**src/rtl/uart_tx_arbiter.sv**
```systemverilog
// Round-robin arbiter sharing one UART transmitter between NUM_REQ byte producers.
// Each grant is held until the transmitter reports completion or a watchdog expires.
module uart_tx_arbiter #(
    parameter int unsigned  NUM_REQ        = 4,
    parameter int unsigned  DATA_W         = 8,
    parameter int unsigned  TIMEOUT_CYCLES = 2604,
    parameter int unsigned  GAP_CYCLES     = 2,
    localparam int unsigned ID_W           = $clog2(NUM_REQ)
) (
    input  logic                      i_clk,
    input  logic                      i_reset,
    input  logic [NUM_REQ-1:0]        i_req,
    input  logic [NUM_REQ*DATA_W-1:0] i_data,
    output logic [NUM_REQ-1:0]        o_ack,
    output logic                      o_tx_dr,
    output logic [DATA_W-1:0]         o_tx_data,
    input  logic                      i_tx_done,
    output logic                      o_busy,
    output logic [ID_W-1:0]           o_grant_id,
    output logic                      o_timeout
);

    localparam int unsigned WD_W  = $clog2(TIMEOUT_CYCLES + 1);
    localparam int unsigned GAP_W = $clog2(GAP_CYCLES + 1);

    typedef enum logic [1:0] {
        IDLE,
        WAIT_DONE,
        GAP
    } state_t;

    state_t              state_q, state_d;
    logic [NUM_REQ-1:0]  ack_q, ack_d;
    logic                tx_dr_q, tx_dr_d;
    logic [DATA_W-1:0]   tx_data_q, tx_data_d;
    logic                busy_q, busy_d;
    logic [ID_W-1:0]     grant_id_q, grant_id_d;
    logic                timeout_q, timeout_d;
    logic [WD_W-1:0]     wd_q, wd_d;
    logic [GAP_W-1:0]    gap_q, gap_d;

    logic                req_found;
    logic [ID_W-1:0]     win_id;
    logic [ID_W-1:0]     idx_w;
    int unsigned         idx;

    // The last grantee doubles as the round-robin pointer; search starts just above it.
    always_comb begin
        req_found = 1'b0;
        win_id    = grant_id_q;
        idx       = 0;
        idx_w     = '0;
        for (int unsigned i = 1; i <= NUM_REQ; i++) begin
            idx   = (32'(grant_id_q) + i) % NUM_REQ;
            idx_w = ID_W'(idx);
            if (!req_found && i_req[idx_w]) begin
                req_found = 1'b1;
                win_id    = idx_w;
            end
        end
    end

    always_comb begin
        state_d    = state_q;
        ack_d      = '0;
        tx_dr_d    = 1'b0;
        tx_data_d  = tx_data_q;
        grant_id_d = grant_id_q;
        timeout_d  = 1'b0;
        wd_d       = wd_q;
        gap_d      = gap_q;

        case (state_q)
            IDLE: begin
                if (req_found) begin
                    ack_d[win_id] = 1'b1;
                    tx_dr_d       = 1'b1;
                    tx_data_d     = i_data[32'(win_id)*DATA_W +: DATA_W];
                    grant_id_d    = win_id;
                    wd_d          = '0;
                    state_d       = WAIT_DONE;
                end
            end
            WAIT_DONE: begin
                // wd_q counts cycles since the strobe; a done seen during the strobe
                // cycle (tx_dr_q high) belongs to the previous frame.
                wd_d = wd_q + WD_W'(1);
                if (!tx_dr_q && i_tx_done) begin
                    state_d = GAP;
                    gap_d   = '0;
                end else if (wd_q == WD_W'(TIMEOUT_CYCLES - 1)) begin
                    timeout_d = 1'b1;
                    state_d   = GAP;
                    gap_d     = '0;
                end
            end
            GAP: begin
                if (gap_q == GAP_W'(GAP_CYCLES - 1)) begin
                    state_d = IDLE;
                end else begin
                    gap_d = gap_q + GAP_W'(1);
                end
            end
            default: state_d = IDLE;
        endcase

        busy_d = (state_d != IDLE);
    end

    always_ff @(posedge i_clk) begin
        if (i_reset) begin
            state_q    <= IDLE;
            ack_q      <= '0;
            tx_dr_q    <= 1'b0;
            tx_data_q  <= '0;
            busy_q     <= 1'b0;
            grant_id_q <= ID_W'(NUM_REQ - 1);
            timeout_q  <= 1'b0;
            wd_q       <= '0;
            gap_q      <= '0;
        end else begin
            state_q    <= state_d;
            ack_q      <= ack_d;
            tx_dr_q    <= tx_dr_d;
            tx_data_q  <= tx_data_d;
            busy_q     <= busy_d;
            grant_id_q <= grant_id_d;
            timeout_q  <= timeout_d;
            wd_q       <= wd_d;
            gap_q      <= gap_d;
        end
    end

    assign o_ack      = ack_q;
    assign o_tx_dr    = tx_dr_q;
    assign o_tx_data  = tx_data_q;
    assign o_busy     = busy_q;
    assign o_grant_id = grant_id_q;
    assign o_timeout  = timeout_q;

endmodule
```
**config.mk**
```make
export PLATFORM = ihp-sg13g2
export DESIGN_NAME = uart_tx_arbiter
export DESIGN_NICKNAME = d
export VERILOG_FILES = /design/src/rtl/uart_tx_arbiter.sv
export SDC_FILE = /design/constraint.sdc
export NUM_CORES = 1
export LEC_CHECK = 0
export BUFFER_PORTS_ARGS = -buffer_cell sg13g2_buf_2
export CAP_MARGIN = 20
export CORE_MARGIN = 30
export CORE_UTILIZATION = 53
export CTS_CLUSTER_DIAMETER = 150
export CTS_CLUSTER_SIZE = 8
export DETAILED_ROUTE_END_ITERATION = 16
export PLACE_DENSITY = 0.91
export SYNTH_ARGS = -nofsm -noshare
export SYNTH_HDL_FRONTEND = slang
export SYNTH_SLANG_ARGS = --single-unit
```
**constraint.sdc**
```tcl
create_clock -name i_clk -period 1.4 [get_ports i_clk]
set_input_delay 0.14 -clock i_clk [delete_from_list [all_inputs] [get_ports i_clk]]
set_output_delay 0.14 -clock i_clk [all_outputs]
set_load 0.1 [all_outputs]
```
==> flow_summary.yaml, run 1 <==
outcome:
  result_of_the_run: "finished clean"
synth:
  synthDominantAreaCellType: "sg13g2_dfrbpq_1"
  ys_top_cells_by_count: "sg13g2_dfrbpq_1, sg13g2_inv_1, sg13g2_a21oi_1"
  synth_seq_area_share_pct: 47.12
  yosys.cell_count.top_type: "sg13g2_dfrbpq_1"
  yosys_warnings: 1
  number_of_unique_standard_cell_types_used_by_synthesis: 26
  synth_top_cells_by_area: "sg13g2_dfrbpq_1, sg13g2_a21oi_1, sg13g2_mux2_1, sg13g2_o21ai_1, sg13g2_inv_1"
  post_synth.cell_area_avg_um2: 15.60
  yosys.area.top_type_share_pct: 47.12
  ys_dominant_reg_cell: "sg13g2_dfrbpq_1"
  post_synthesis_cell_area_um2: 3431
  netlist_instances: 220
  yosys_register_bits: 33
worst_setup_path:
  endpoint_kind: "flip-flop"
  startpoint_type: "flip-flop"
  timing.critical_path.from: "o_grant_id[0]"
  timing.setup.critical_path_class: "reg2reg"
  worst_path_max_delay_cell: "sg13g2_dfrbpq_2"
  worst_r2r_startpoint: "o_grant_id[0]"
  worstPathCellList: "nand2b_1 -> a21o_1 -> nand3_1 -> buf_1 -> mux2_1 -> a221oi_1"
  worstSetupEndpoint: "o_tx_data[6]"
  crit-reg2reg-capture: "o_tx_data[6]"
  critical_path_peak_fanout: 6
  critical-path-max-stage-delay_ns: 0.22
  r2r_cells: 6
  timing.critical_path.buf_inv: 1
  worst_path_dominant_cell_family: "simple AND/OR/NAND/NOR gates"
  regToRegSetupSlack_ns: 0.11
  crit_required_ns: 1.48
  cell_depth_of_the_worst_setup_path: 6
  critical_path_arrival_ns: 1.37
clock_tree:
  root_buffer: "sg13g2_buf_4"
  clk_latency_ns: 0.22
  clock_path_buffers: 2
  cts.reportedPaths.clkPinSlew_ns: 0.04
  clock-sinks: 33
  cts_made_buffers: 9
  cts_htree_levels: 3
  holdBufCountCts: 0
  post_cts.resized_instances: 0
  cts_tree: "built"
  post-cts-setup-buffer-count: 0
routing:
  remaining_drc_errors: 0
  dr_wl_metal3_um: 3704
  wirelength_metal2_um: 4239
  post_route_ant_nets: 0
  vias: 1957
  drtIter0Drc: 136
  dr_wl_metal4_um: 337
  via_per_inst: 5.948
  drt-total-wl_um: 8285
  route.detailed.wl_per_inst_um: 25.18
  number_of_search_and_repair_iterations_in_the_first_detailed_routing_pass: 4
cells_and_area:
  design.final.nets: 363
  flow.area_growth_from_synthesis_pct: 27.45
  num_antenna_cells: 0
  num-fill-cells: 314
  layout.cell_area.non_filler_um2: 4373
  area_of_the_multi_input_gates_um2: 1559
  layout-drive-gt1-share_pct: 20.97
  register_area_um2: 1618
place:
  port_buffers: 55
  place_area_um2: 4204
  detailed_place_hpwl_um: 6686
  gp_routability_congestion: 0.5860
sta:
  drv_fanout: 0
  final-max-slew-violation-count: 0
  grt_setup_unrepaired: "no"
  final.period_utilization_pct: 92.38
  finClkSkew_ns: 0.003681
  worst_slew_margin_rel_pct: 85.36
  post-route-min-period_ns: 1.293
  fin_setup_tns_ns: 0
  timing_worst_slew_pin_value_ns: 0.3671
  fmax_mhz: 773.2
  hold_viol: 0
  setup-violations-final: 0
global_routing:
  initial_antenna_violation_count: 0
  grt_pass1_vias: 1918
  grt_remaining_overflow: 0
  grt_pass1_wl_um: 12520
  grt_start_max_net_pins: 9
  gr-usage-all-layers_pct: 5.809
die:
  floorplan.core_area_um2: 6363
  die_area_um2: 19730
  well_tap_count: 0
  vertical_extent_of_the_die_um: 140.5
  floorplan.rows: 21
  design.portCount: 56
  fp.dieW_um: 140.5
  start_util_pct: 53.92
power_and_ir_drop:
  leakagePower_uw: 0.1463
  p_total_uw: 2547
  vdd_drop_max_mv: 9.699
  p_per_area_nw_per_um2: 582.6
hold_path:
  min-delay-path-class: "in2reg"
  hold_path.startpoint: "i_reset"
job:
  max_cap_viol_count: 0
## layout by cell type (no fill, tap or decap), drive strengths merged
master,netlist,routed
and4,11,11
nor3,7,7
or3,1,1
nand3b,4,4
tiehi,1,33
a21oi,24,24
nor4,7,7
nor2,14,14
or2,2,2
nand3,8,8
nor2b,4,4
buf,10,80
nand2,5,5
mux2,10,10
and3,1,1
inv,31,38
a21o,5,5
dfrbpq,33,33
nand4,4,4
and2,4,4
nand2b,5,5
a221oi,9,9
o21ai,20,20
## per-layer routing
metal / GRT usage [%] / share of wire (%)
Metal2: 14.86 / 51
Metal3: 8.969 / 45
Metal4: 0.04637 / 4.1
Metal5: 0 / 0.024
## layout make-up
cell class / count / area share (%)
Sequential cell: 33 / 37.01
Multi-Input combinational cell: 145 / 35.64
Timing Repair Buffer: 71 / 14.15
Tie cell: 33 / 5.477
Inverter: 31 / 3.859
Clock buffer: 9 / 2.988
Clock inverter: 7 / 0.8714
## metrics by stage
step | hold slack, ns | utilization (%) | setup WS, ns | std cells
2_1_floorplan | 0.2743 | - | 0.02525 | 252
3_3_place_gp | 0.2866 | 66.07 | 0.2065 | 313
3_5_place_dp | 0.2893 | 66.07 | 0.09013 | 313
4_1_cts | 0.09865 | 68.72 | 0.1148 | 329
5_1_grt | 0.09462 | 68.72 | 0.03788 | 329
6_report | 0.1063 | 68.72 | 0.1067 | 329
## state kept, by name, summed over array words and instances, names as in the netlist
register and count:
gap_q 2, o_ack 4, o_busy 1, o_grant_id 2, o_timeout 1, o_tx_data 8
o_tx_dr 1, state_q 2, wd_q 12
## where the power goes
group | total [µW] | switching (µW) | internal [µW]
Combinational | 649 | 459 | 190
Sequential | 1410 | 38.2 | 1370
Clock | 486 | 236 | 250
Total | 2550 | 733 | 1810
## worst register-to-register path: cells and delay by family, from the launching register on
kind | cells | stage delay, ns
AND/OR/NAND/NOR | 2 | 0.30
AO/OA/AOI/OAI | 2 | 0.28
flip-flops | 1 | 0.22
buffers and inverters | 1 | 0.20
multiplexers | 1 | 0.15
## logic make-up (layout without fill, tap and decap cells)
family	count (synthesis)	after routing	share of synthesized area (%)
buffers and inverters	41	118	7.245
and+or+nand+nor	77	77	22.85
other	1	33	0.2115
DFF	33	33	47.12
AOI/OAI and AO/OA	58	58	17.29
muxes	10	10	5.288
## worst min path at each step
| stage | to | depth (start not counted) | slack [ns] |
|---|---|---|---|
| 6_report | state_q[0] | 2 | 0.11 |
| 5_1_grt | state_q[0] | 2 | 0.09 |
| 4_1_cts | state_q[0] | 2 | 0.1 |
| 3_5_place_dp | gap_q[1] | 1 | 0.29 |
| 3_3_place_gp | gap_q[1] | 1 | 0.29 |
| 2_1_floorplan | gap_q[1] | 1 | 0.27 |
No activity file was read; power rests on OpenSTA's default activity.
==> run 2, diff against run 1 <==
CORE_UTILIZATION = 48   (was 53)
PLACE_DENSITY = 0.87   (was 0.91)
clock period = 1.17 ns   (was 1.4 ns; I/O delays follow)
==> run 2 against run 1 <==
  * Register-to-register slack worse by 0.05 ns
  * Die area increased by 5.9%
  * Non-clock buffer count increased by 17
  * Hold slack got worse by 0.017 ns
  * Highest routed layer is now Metal4
  * Clock power up 19%
  * Combinational power up 28%
  * Clock-buffer cell count is the same
  * Largest power group unchanged
  * Via count is 1.6% lower
==> flow_summary.yaml, run 2 (same netlist as run 1, synthesis figures left out) <==
routing:
  vias: 1925
  wirelength_metal2_um: 4072
  dr_wl_metal4_um: 281
  drt-total-wl_um: 7944
  route.detailed.wl_per_inst_um: 22.96
  number_of_search_and_repair_iterations_in_the_first_detailed_routing_pass: 4
  post_route_ant_nets: 0
  dr_wl_metal3_um: 3589
  remaining_drc_errors: 0
  via_per_inst: 5.564
  drtIter0Drc: 131
clock_tree:
  cts_htree_levels: 3
  clock_path_buffers: 2
  cts_made_buffers: 9
  root_buffer: "sg13g2_buf_4"
  cts_tree: "built"
  cts.reportedPaths.clkPinSlew_ns: 0.04
  clock-sinks: 33
  clk_latency_ns: 0.22
worst_setup_path:
  endpoint_kind: "flip-flop"
  worst_path_max_delay_cell: "sg13g2_dfrbpq_2"
  regToRegSetupSlack_ns: 0.05
  r2r_cells: 7
  startpoint_type: "flip-flop"
  worstPathCellList: "nand2b_1 -> a21o_1 -> nand3_1 -> buf_2 -> buf_8 -> mux2_1 -> a221oi_1"
  critical_path_arrival_ns: 1.19
  critical-path-max-stage-delay_ns: 0.20
  timing.critical_path.buf_inv: 2
  crit-reg2reg-capture: "o_tx_data[1]"
  worst_r2r_startpoint: "o_grant_id[0]"
  timing.setup.critical_path_class: "reg2reg"
  worst_path_dominant_cell_family: "compound AO/OA/AOI/OAI gates"
  critical_path_peak_fanout: 8
  crit_required_ns: 1.25
sta:
  post-route-min-period_ns: 1.116
  hold-worst-slack_ns: 0.08958
  timing_worst_slew_pin_value_ns: 0.2333
  finClkSkew_ns: 0.004888
  grt_setup_unrepaired: "yes"
  hold_viol: 0
  final.period_utilization_pct: 95.36
  fmax_mhz: 896.3
  final-max-slew-violation-count: 0
  worst_slew_margin_rel_pct: 90.70
  setup-violations-final: 0
  drv_fanout: 0
power_and_ir_drop:
  pwr-share-seq_pct: 54.4
  pwr-share-comb_pct: 26.8
  sw_frac_of_total_pct: 28.22
  switching_power_uw: 873.3
  p_per_area_nw_per_um2: 678.9
  leakagePower_uw: 0.1727
  p_total_uw: 3094
  clock_power_share_pct: 18.7
  intPower_uw: 2221
  vdd_drop_max_mv: 6.027
cells_and_area:
  mostFrequentLayoutCell: "sg13g2_buf_2"
  largest_register_ffs: 12
  num_antenna_cells: 0
  design.final.nets: 380
  flow.area_growth_from_synthesis_pct: 32.84
  layout-drive-gt1-share_pct: 22.54
  layoutNonFillerInstCount: 346
  max_flop_register: "wd_q"
  layout.cell_area.non_filler_um2: 4558
  layout.cells.most_common_list: "sg13g2_buf_2, sg13g2_inv_1, sg13g2_tiehi"
outcome:
  result_of_the_run: "finished clean"
die:
  floorplan.core_area_um2: 6985
  fp.dieW_um: 144.5
  design.portCount: 56
  start_util_pct: 49.12
  die_area_um2: 20890
  well_tap_count: 0
  floorplan.rows: 22
  vertical_extent_of_the_die_um: 144.5
place:
  post-place-cells: 325
  place_area_um2: 4316
  gp_routability_congestion: 0.5821
  detailed_place_hpwl_um: 6407
  port_buffers: 55
global_routing:
  grt_pass1_wl_um: 12150
  grt_start_max_net_pins: 9
  gr-usage-all-layers_pct: 5.148
  initial_antenna_violation_count: 0
  grt_remaining_overflow: 0
  grt_pass1_vias: 1919
hold_path:
  worst_hold_path.num_cells: 2
  min-delay-path-class: "in2reg"
  min_delay_worst_endpoint: "o_ack[3]"
  hold_path.startpoint: "i_reset"
job:
  max_cap_viol_count: 0
==> run 2: cell count changes in the layout (fill, tap and decap cells not counted), sizes merged <==
cell,previous run,this run
buf,80,97
==> run 2: worst max-delay path by stage <==
| stage | startpoint | endpoint | slack, ns | cells past startpoint |
|---|---|---|---|---|
| after floorplan | o_grant_id[0] | o_tx_data[6] | -0.09 | 6 |
| after global routing | o_grant_id[0] | o_tx_data[7] | -0.04 | 7 |
| after detailed placement | o_grant_id[0] | o_tx_data[1] | -0.03 | 6 |
| final | o_grant_id[0] | o_tx_data[1] | 0.05 | 7 |
| after CTS | o_grant_id[0] | o_tx_data[1] | 0.009 | 6 |
| after global placement | i_req[3] | o_tx_data[6] | 0.07 | 7 |
==> run 2: power groups by stage <==
| stage | clock network (µW) | logic, µW | registers, µW |
|---|---|---|---|
| after detailed placement | 0 | 789 | 1700 |
| after CTS | 597 | 799 | 1680 |
| after global placement | 0 | 777 | 1700 |
| after floorplan | 0 | 294 | 1980 |
| final | 580 | 830 | 1680 |
| after global routing | 654 | 882 | 1690 |
==> run 2: final cells by class <==
class,instances,area (µm²)
timing repair buffer,88,796.5
multi-input combinational,145,1564
inverter,31,168.7
sequential,33,1620
tie,33,239.5
clock buffer,9,130.6
clock inverter,7,38.10
fill,380,2428
==> run 2: routing by layer <==
metal	GRT usage (%)	share of wire [%]
Metal5	0	0
Metal2	12.63	51
Metal3	8.421	45
Metal4	0	3.5
==> run 2: through the flow <==
stage	worst slack, ns	util, %	TNS, ns
after global routing	-0.04157	65.25	-0.2184
after floorplan	-0.09254	-	-0.7406
after CTS	0.009205	64.39	0
after detailed placement	-0.02924	61.79	-0.05620
after global placement	0.06700	61.79	0
final	0.05426	65.25	0
==> run 2: timing repair <==
item,CTS,global route
setup endpoints to repair,7,12
setup buffers,1,4
endpoints found under the hold margin,0,0
pin swaps,2,5
hold buffers,0,0
cloned,0,0
resized for setup,1,5
==> run 3, diff against run 2 <==
ABC_AREA = 1   (was unset)
CORE_UTILIZATION = 49   (was 48)
GPL_ROUTABILITY_DRIVEN = 1   (was unset)
==> run 3 against run 2 <==
  * Sequential cell count stayed put
  * The flow now finishes with violations (negative setup slack)
  * Power is 110% higher
  * Largest cell class is now multi-input gates
  * Largest power group is now combinational cells
  * Worst setup slack lost 0.36 ns
==> flow_summary.yaml, run 3 <==
sta:
  fmax_mhz: 677.8
  final.period_utilization_pct: 126.1
  grt_setup_unrepaired: "yes"
  fin_setup_tns_ns: -6.095
  drv_fanout: 0
  post-route-min-period_ns: 1.475
  hold_viol: 0
  timing_worst_slew_pin_value_ns: 0.2267
  worst_slew_margin_rel_pct: 90.96
  setup-violations-final: 29
  fin_ws_ns: -0.3053
  finClkSkew_ns: 0.005559
  final-max-slew-violation-count: 0
  hold-worst-slack_ns: 0.1497
clock_tree:
  cts.reportedPaths.clkPinSlew_ns: 0.04
  clock_path_buffers: 2
  root_buffer: "sg13g2_buf_4"
  clk_latency_ns: 0.22
  clock-sinks: 33
  cts_htree_levels: 3
  cts_tree: "built"
  cts_made_buffers: 9
cells_and_area:
  area_of_the_multi_input_gates_um2: 2007
  flow.area_growth_from_synthesis_pct: 43.62
  layout-drive-gt1-share_pct: 34.61
  largest_register_ffs: 12
  max_flop_register: "wd_q"
  num-fill-cells: 368
  design.final.nets: 479
  layoutNonFillerInstCount: 445
  num_antenna_cells: 0
  layout.cells.most_common_list: "sg13g2_buf_2, sg13g2_buf_1, sg13g2_nand3_1"
  mostFrequentLayoutCell: "sg13g2_buf_2"
  final_core_util_pct: 71.10
  register_area_um2: 1622
place:
  port_buffers: 55
  post-place-cells: 408
  gp_routability_congestion: 0.5187
  detailed_place_hpwl_um: 7428
synth:
  post_synth.cell_area_avg_um2: 13.50
  ys_dominant_reg_cell: "sg13g2_dfrbpq_1"
  synthDominantAreaCellType: "sg13g2_dfrbpq_1"
  yosys_warnings: 1
  ys_top_cells_by_count: "sg13g2_nand2_1, sg13g2_nand3_1, sg13g2_dfrbpq_1"
  synth_top_cells_by_area: "sg13g2_dfrbpq_1, sg13g2_nand3_1, sg13g2_nand2_1, sg13g2_a21oi_1, sg13g2_nor2b_1"
  yosys_register_bits: 33
  synth_seq_area_share_pct: 43.23
  netlist_instances: 277
  number_of_unique_standard_cell_types_used_by_synthesis: 28
  post_synthesis_cell_area_um2: 3739
  yosys.area.top_type_share_pct: 43.23
die:
  vertical_extent_of_the_die_um: 147.4
  well_tap_count: 0
  floorplan.rows: 23
  die_area_um2: 21720
  design.portCount: 56
  start_util_pct: 49.51
  fp.dieW_um: 147.4
  floorplan.core_area_um2: 7553
global_routing:
  grt_remaining_overflow: 0
  grt_pass1_wl_um: 14660
  grt_start_max_net_pins: 9
  grt_pass1_vias: 2276
  gr-usage-all-layers_pct: 6.039
  initial_antenna_violation_count: 0
power_and_ir_drop:
  pwr-share-comb_pct: 61.4
  pwr-share-seq_pct: 29.6
  p_per_area_nw_per_um2: 1221
  p_total_uw: 6556
  sw_frac_of_total_pct: 42.75
  clock_power_share_pct: 9.0
  leakagePower_uw: 0.1706
  switching_power_uw: 2803
  intPower_uw: 3753
  vdd_drop_max_mv: 28.60
hold_path:
  min-delay-path-class: "in2reg"
routing:
  number_of_search_and_repair_iterations_in_the_first_detailed_routing_pass: 4
  dr_wl_metal3_um: 3554
  wirelength_metal2_um: 5817
  post_route_ant_nets: 0
  drtIter0Drc: 237
  dr_wl_metal4_um: 658
  route.detailed.wl_per_inst_um: 22.54
  vias: 2381
  topRoutingLayerUsed: "Metal4"
  drt-total-wl_um: 10030
  remaining_drc_errors: 0
  via_per_inst: 5.351
outcome:
  result_of_the_run: "complete, but fails checks"
  violations: "negative setup slack"
job:
  max_cap_viol_count: 0
worst_setup_path:
  startpoint_type: "flip-flop"
  critical_path_arrival_ns: 1.58
  critical_path_peak_fanout: 8
  endpoint_kind: "flip-flop"
  timing.setup.critical_path_class: "reg2reg"
  crit_required_ns: 1.27
==> run 3: timing repair <==
action,4_1_cts,5_1_grt
hold buffers,0,0
endpoints found under the setup margin,29,31
setup buffers,11,15
pin swaps,7,15
gates resized for setup,19,40
cloned,0,0
==> run 3: cell families after synthesis <==
group / share of synthesized area, %
and+or+nand+nor: 36.88
AOI/OAI and AO/OA: 10.62
buffers and inverters: 7.521
DFF: 43.23
xor gates and xnor gates: 1.553
other: 0.1941
==> run 3: power by group through the flow <==
| stage | clock [µW] | combinational, µW | sequential (µW) |
|---|---|---|---|
| after floorplan | 0 | 1640 | 2630 |
| after global placement | 0 | 3200 | 1950 |
| after detailed placement | 0 | 3290 | 1950 |
| after CTS | 601 | 3610 | 1930 |
| after global routing | 649 | 4340 | 1950 |
| final | 591 | 4030 | 1940 |
==> run 3: path summary, 6_finish.rpt <==
| kind | startpoint | endpoint | slack (ns) | depth (start not counted) |
|---|---|---|---|---|
| max | o_grant_id[0] | o_tx_data[1] | -0.31 | 13 |
| min | i_reset | o_tx_dr | 0.15 | 3 |
| max reg2reg | o_grant_id[0] | o_tx_data[1] | -0.31 | 13 |
| min reg2reg | wd_q[11] | wd_q[11] | 0.28 | 1 |
==> run 3: metrics by stage <==
step	setup WS (ns)	cell area, µm²
floorplan	-0.3501	3997
global placement	-0.2185	4817
detailed placement	-0.2639	4817
CTS	-0.2460	5129
global route	-0.4035	5371
finish	-0.3053	5371
==> run 3: routing by layer <==
layer	vias to the layer above	GRT usage, %
Metal1	1233	-
Metal2	1030	17.14
Metal3	118	7.946
Metal4	0	0.1883
Metal5	-	0
==> run 3: area by class of cell <==
class / count / area share (%)
Tie cell: 33 / 4.459
Timing Repair Buffer: 128 / 21.18
Sequential cell: 33 / 30.20
Multi-Input combinational cell: 204 / 37.36
Inverter: 31 / 3.649
Clock inverter: 7 / 0.7095
Clock buffer: 9 / 2.432
==> run 3: worst max-delay path, cell delays in order (launching register included) <==
cell	delay (ns)
sg13g2_dfrbpq_2	0.20
sg13g2_buf_8	0.09
sg13g2_xor2_1	0.12
sg13g2_nand2_2	0.11
sg13g2_buf_1	0.09
sg13g2_nand3b_1	0.05
sg13g2_nand2_2	0.07
sg13g2_inv_2	0.04
sg13g2_nand2_2	0.12
sg13g2_nor2_2	0.16
sg13g2_buf_1	0.12
sg13g2_a21oi_2	0.05
sg13g2_nor2b_1	0.07
sg13g2_nor2b_1	0.06
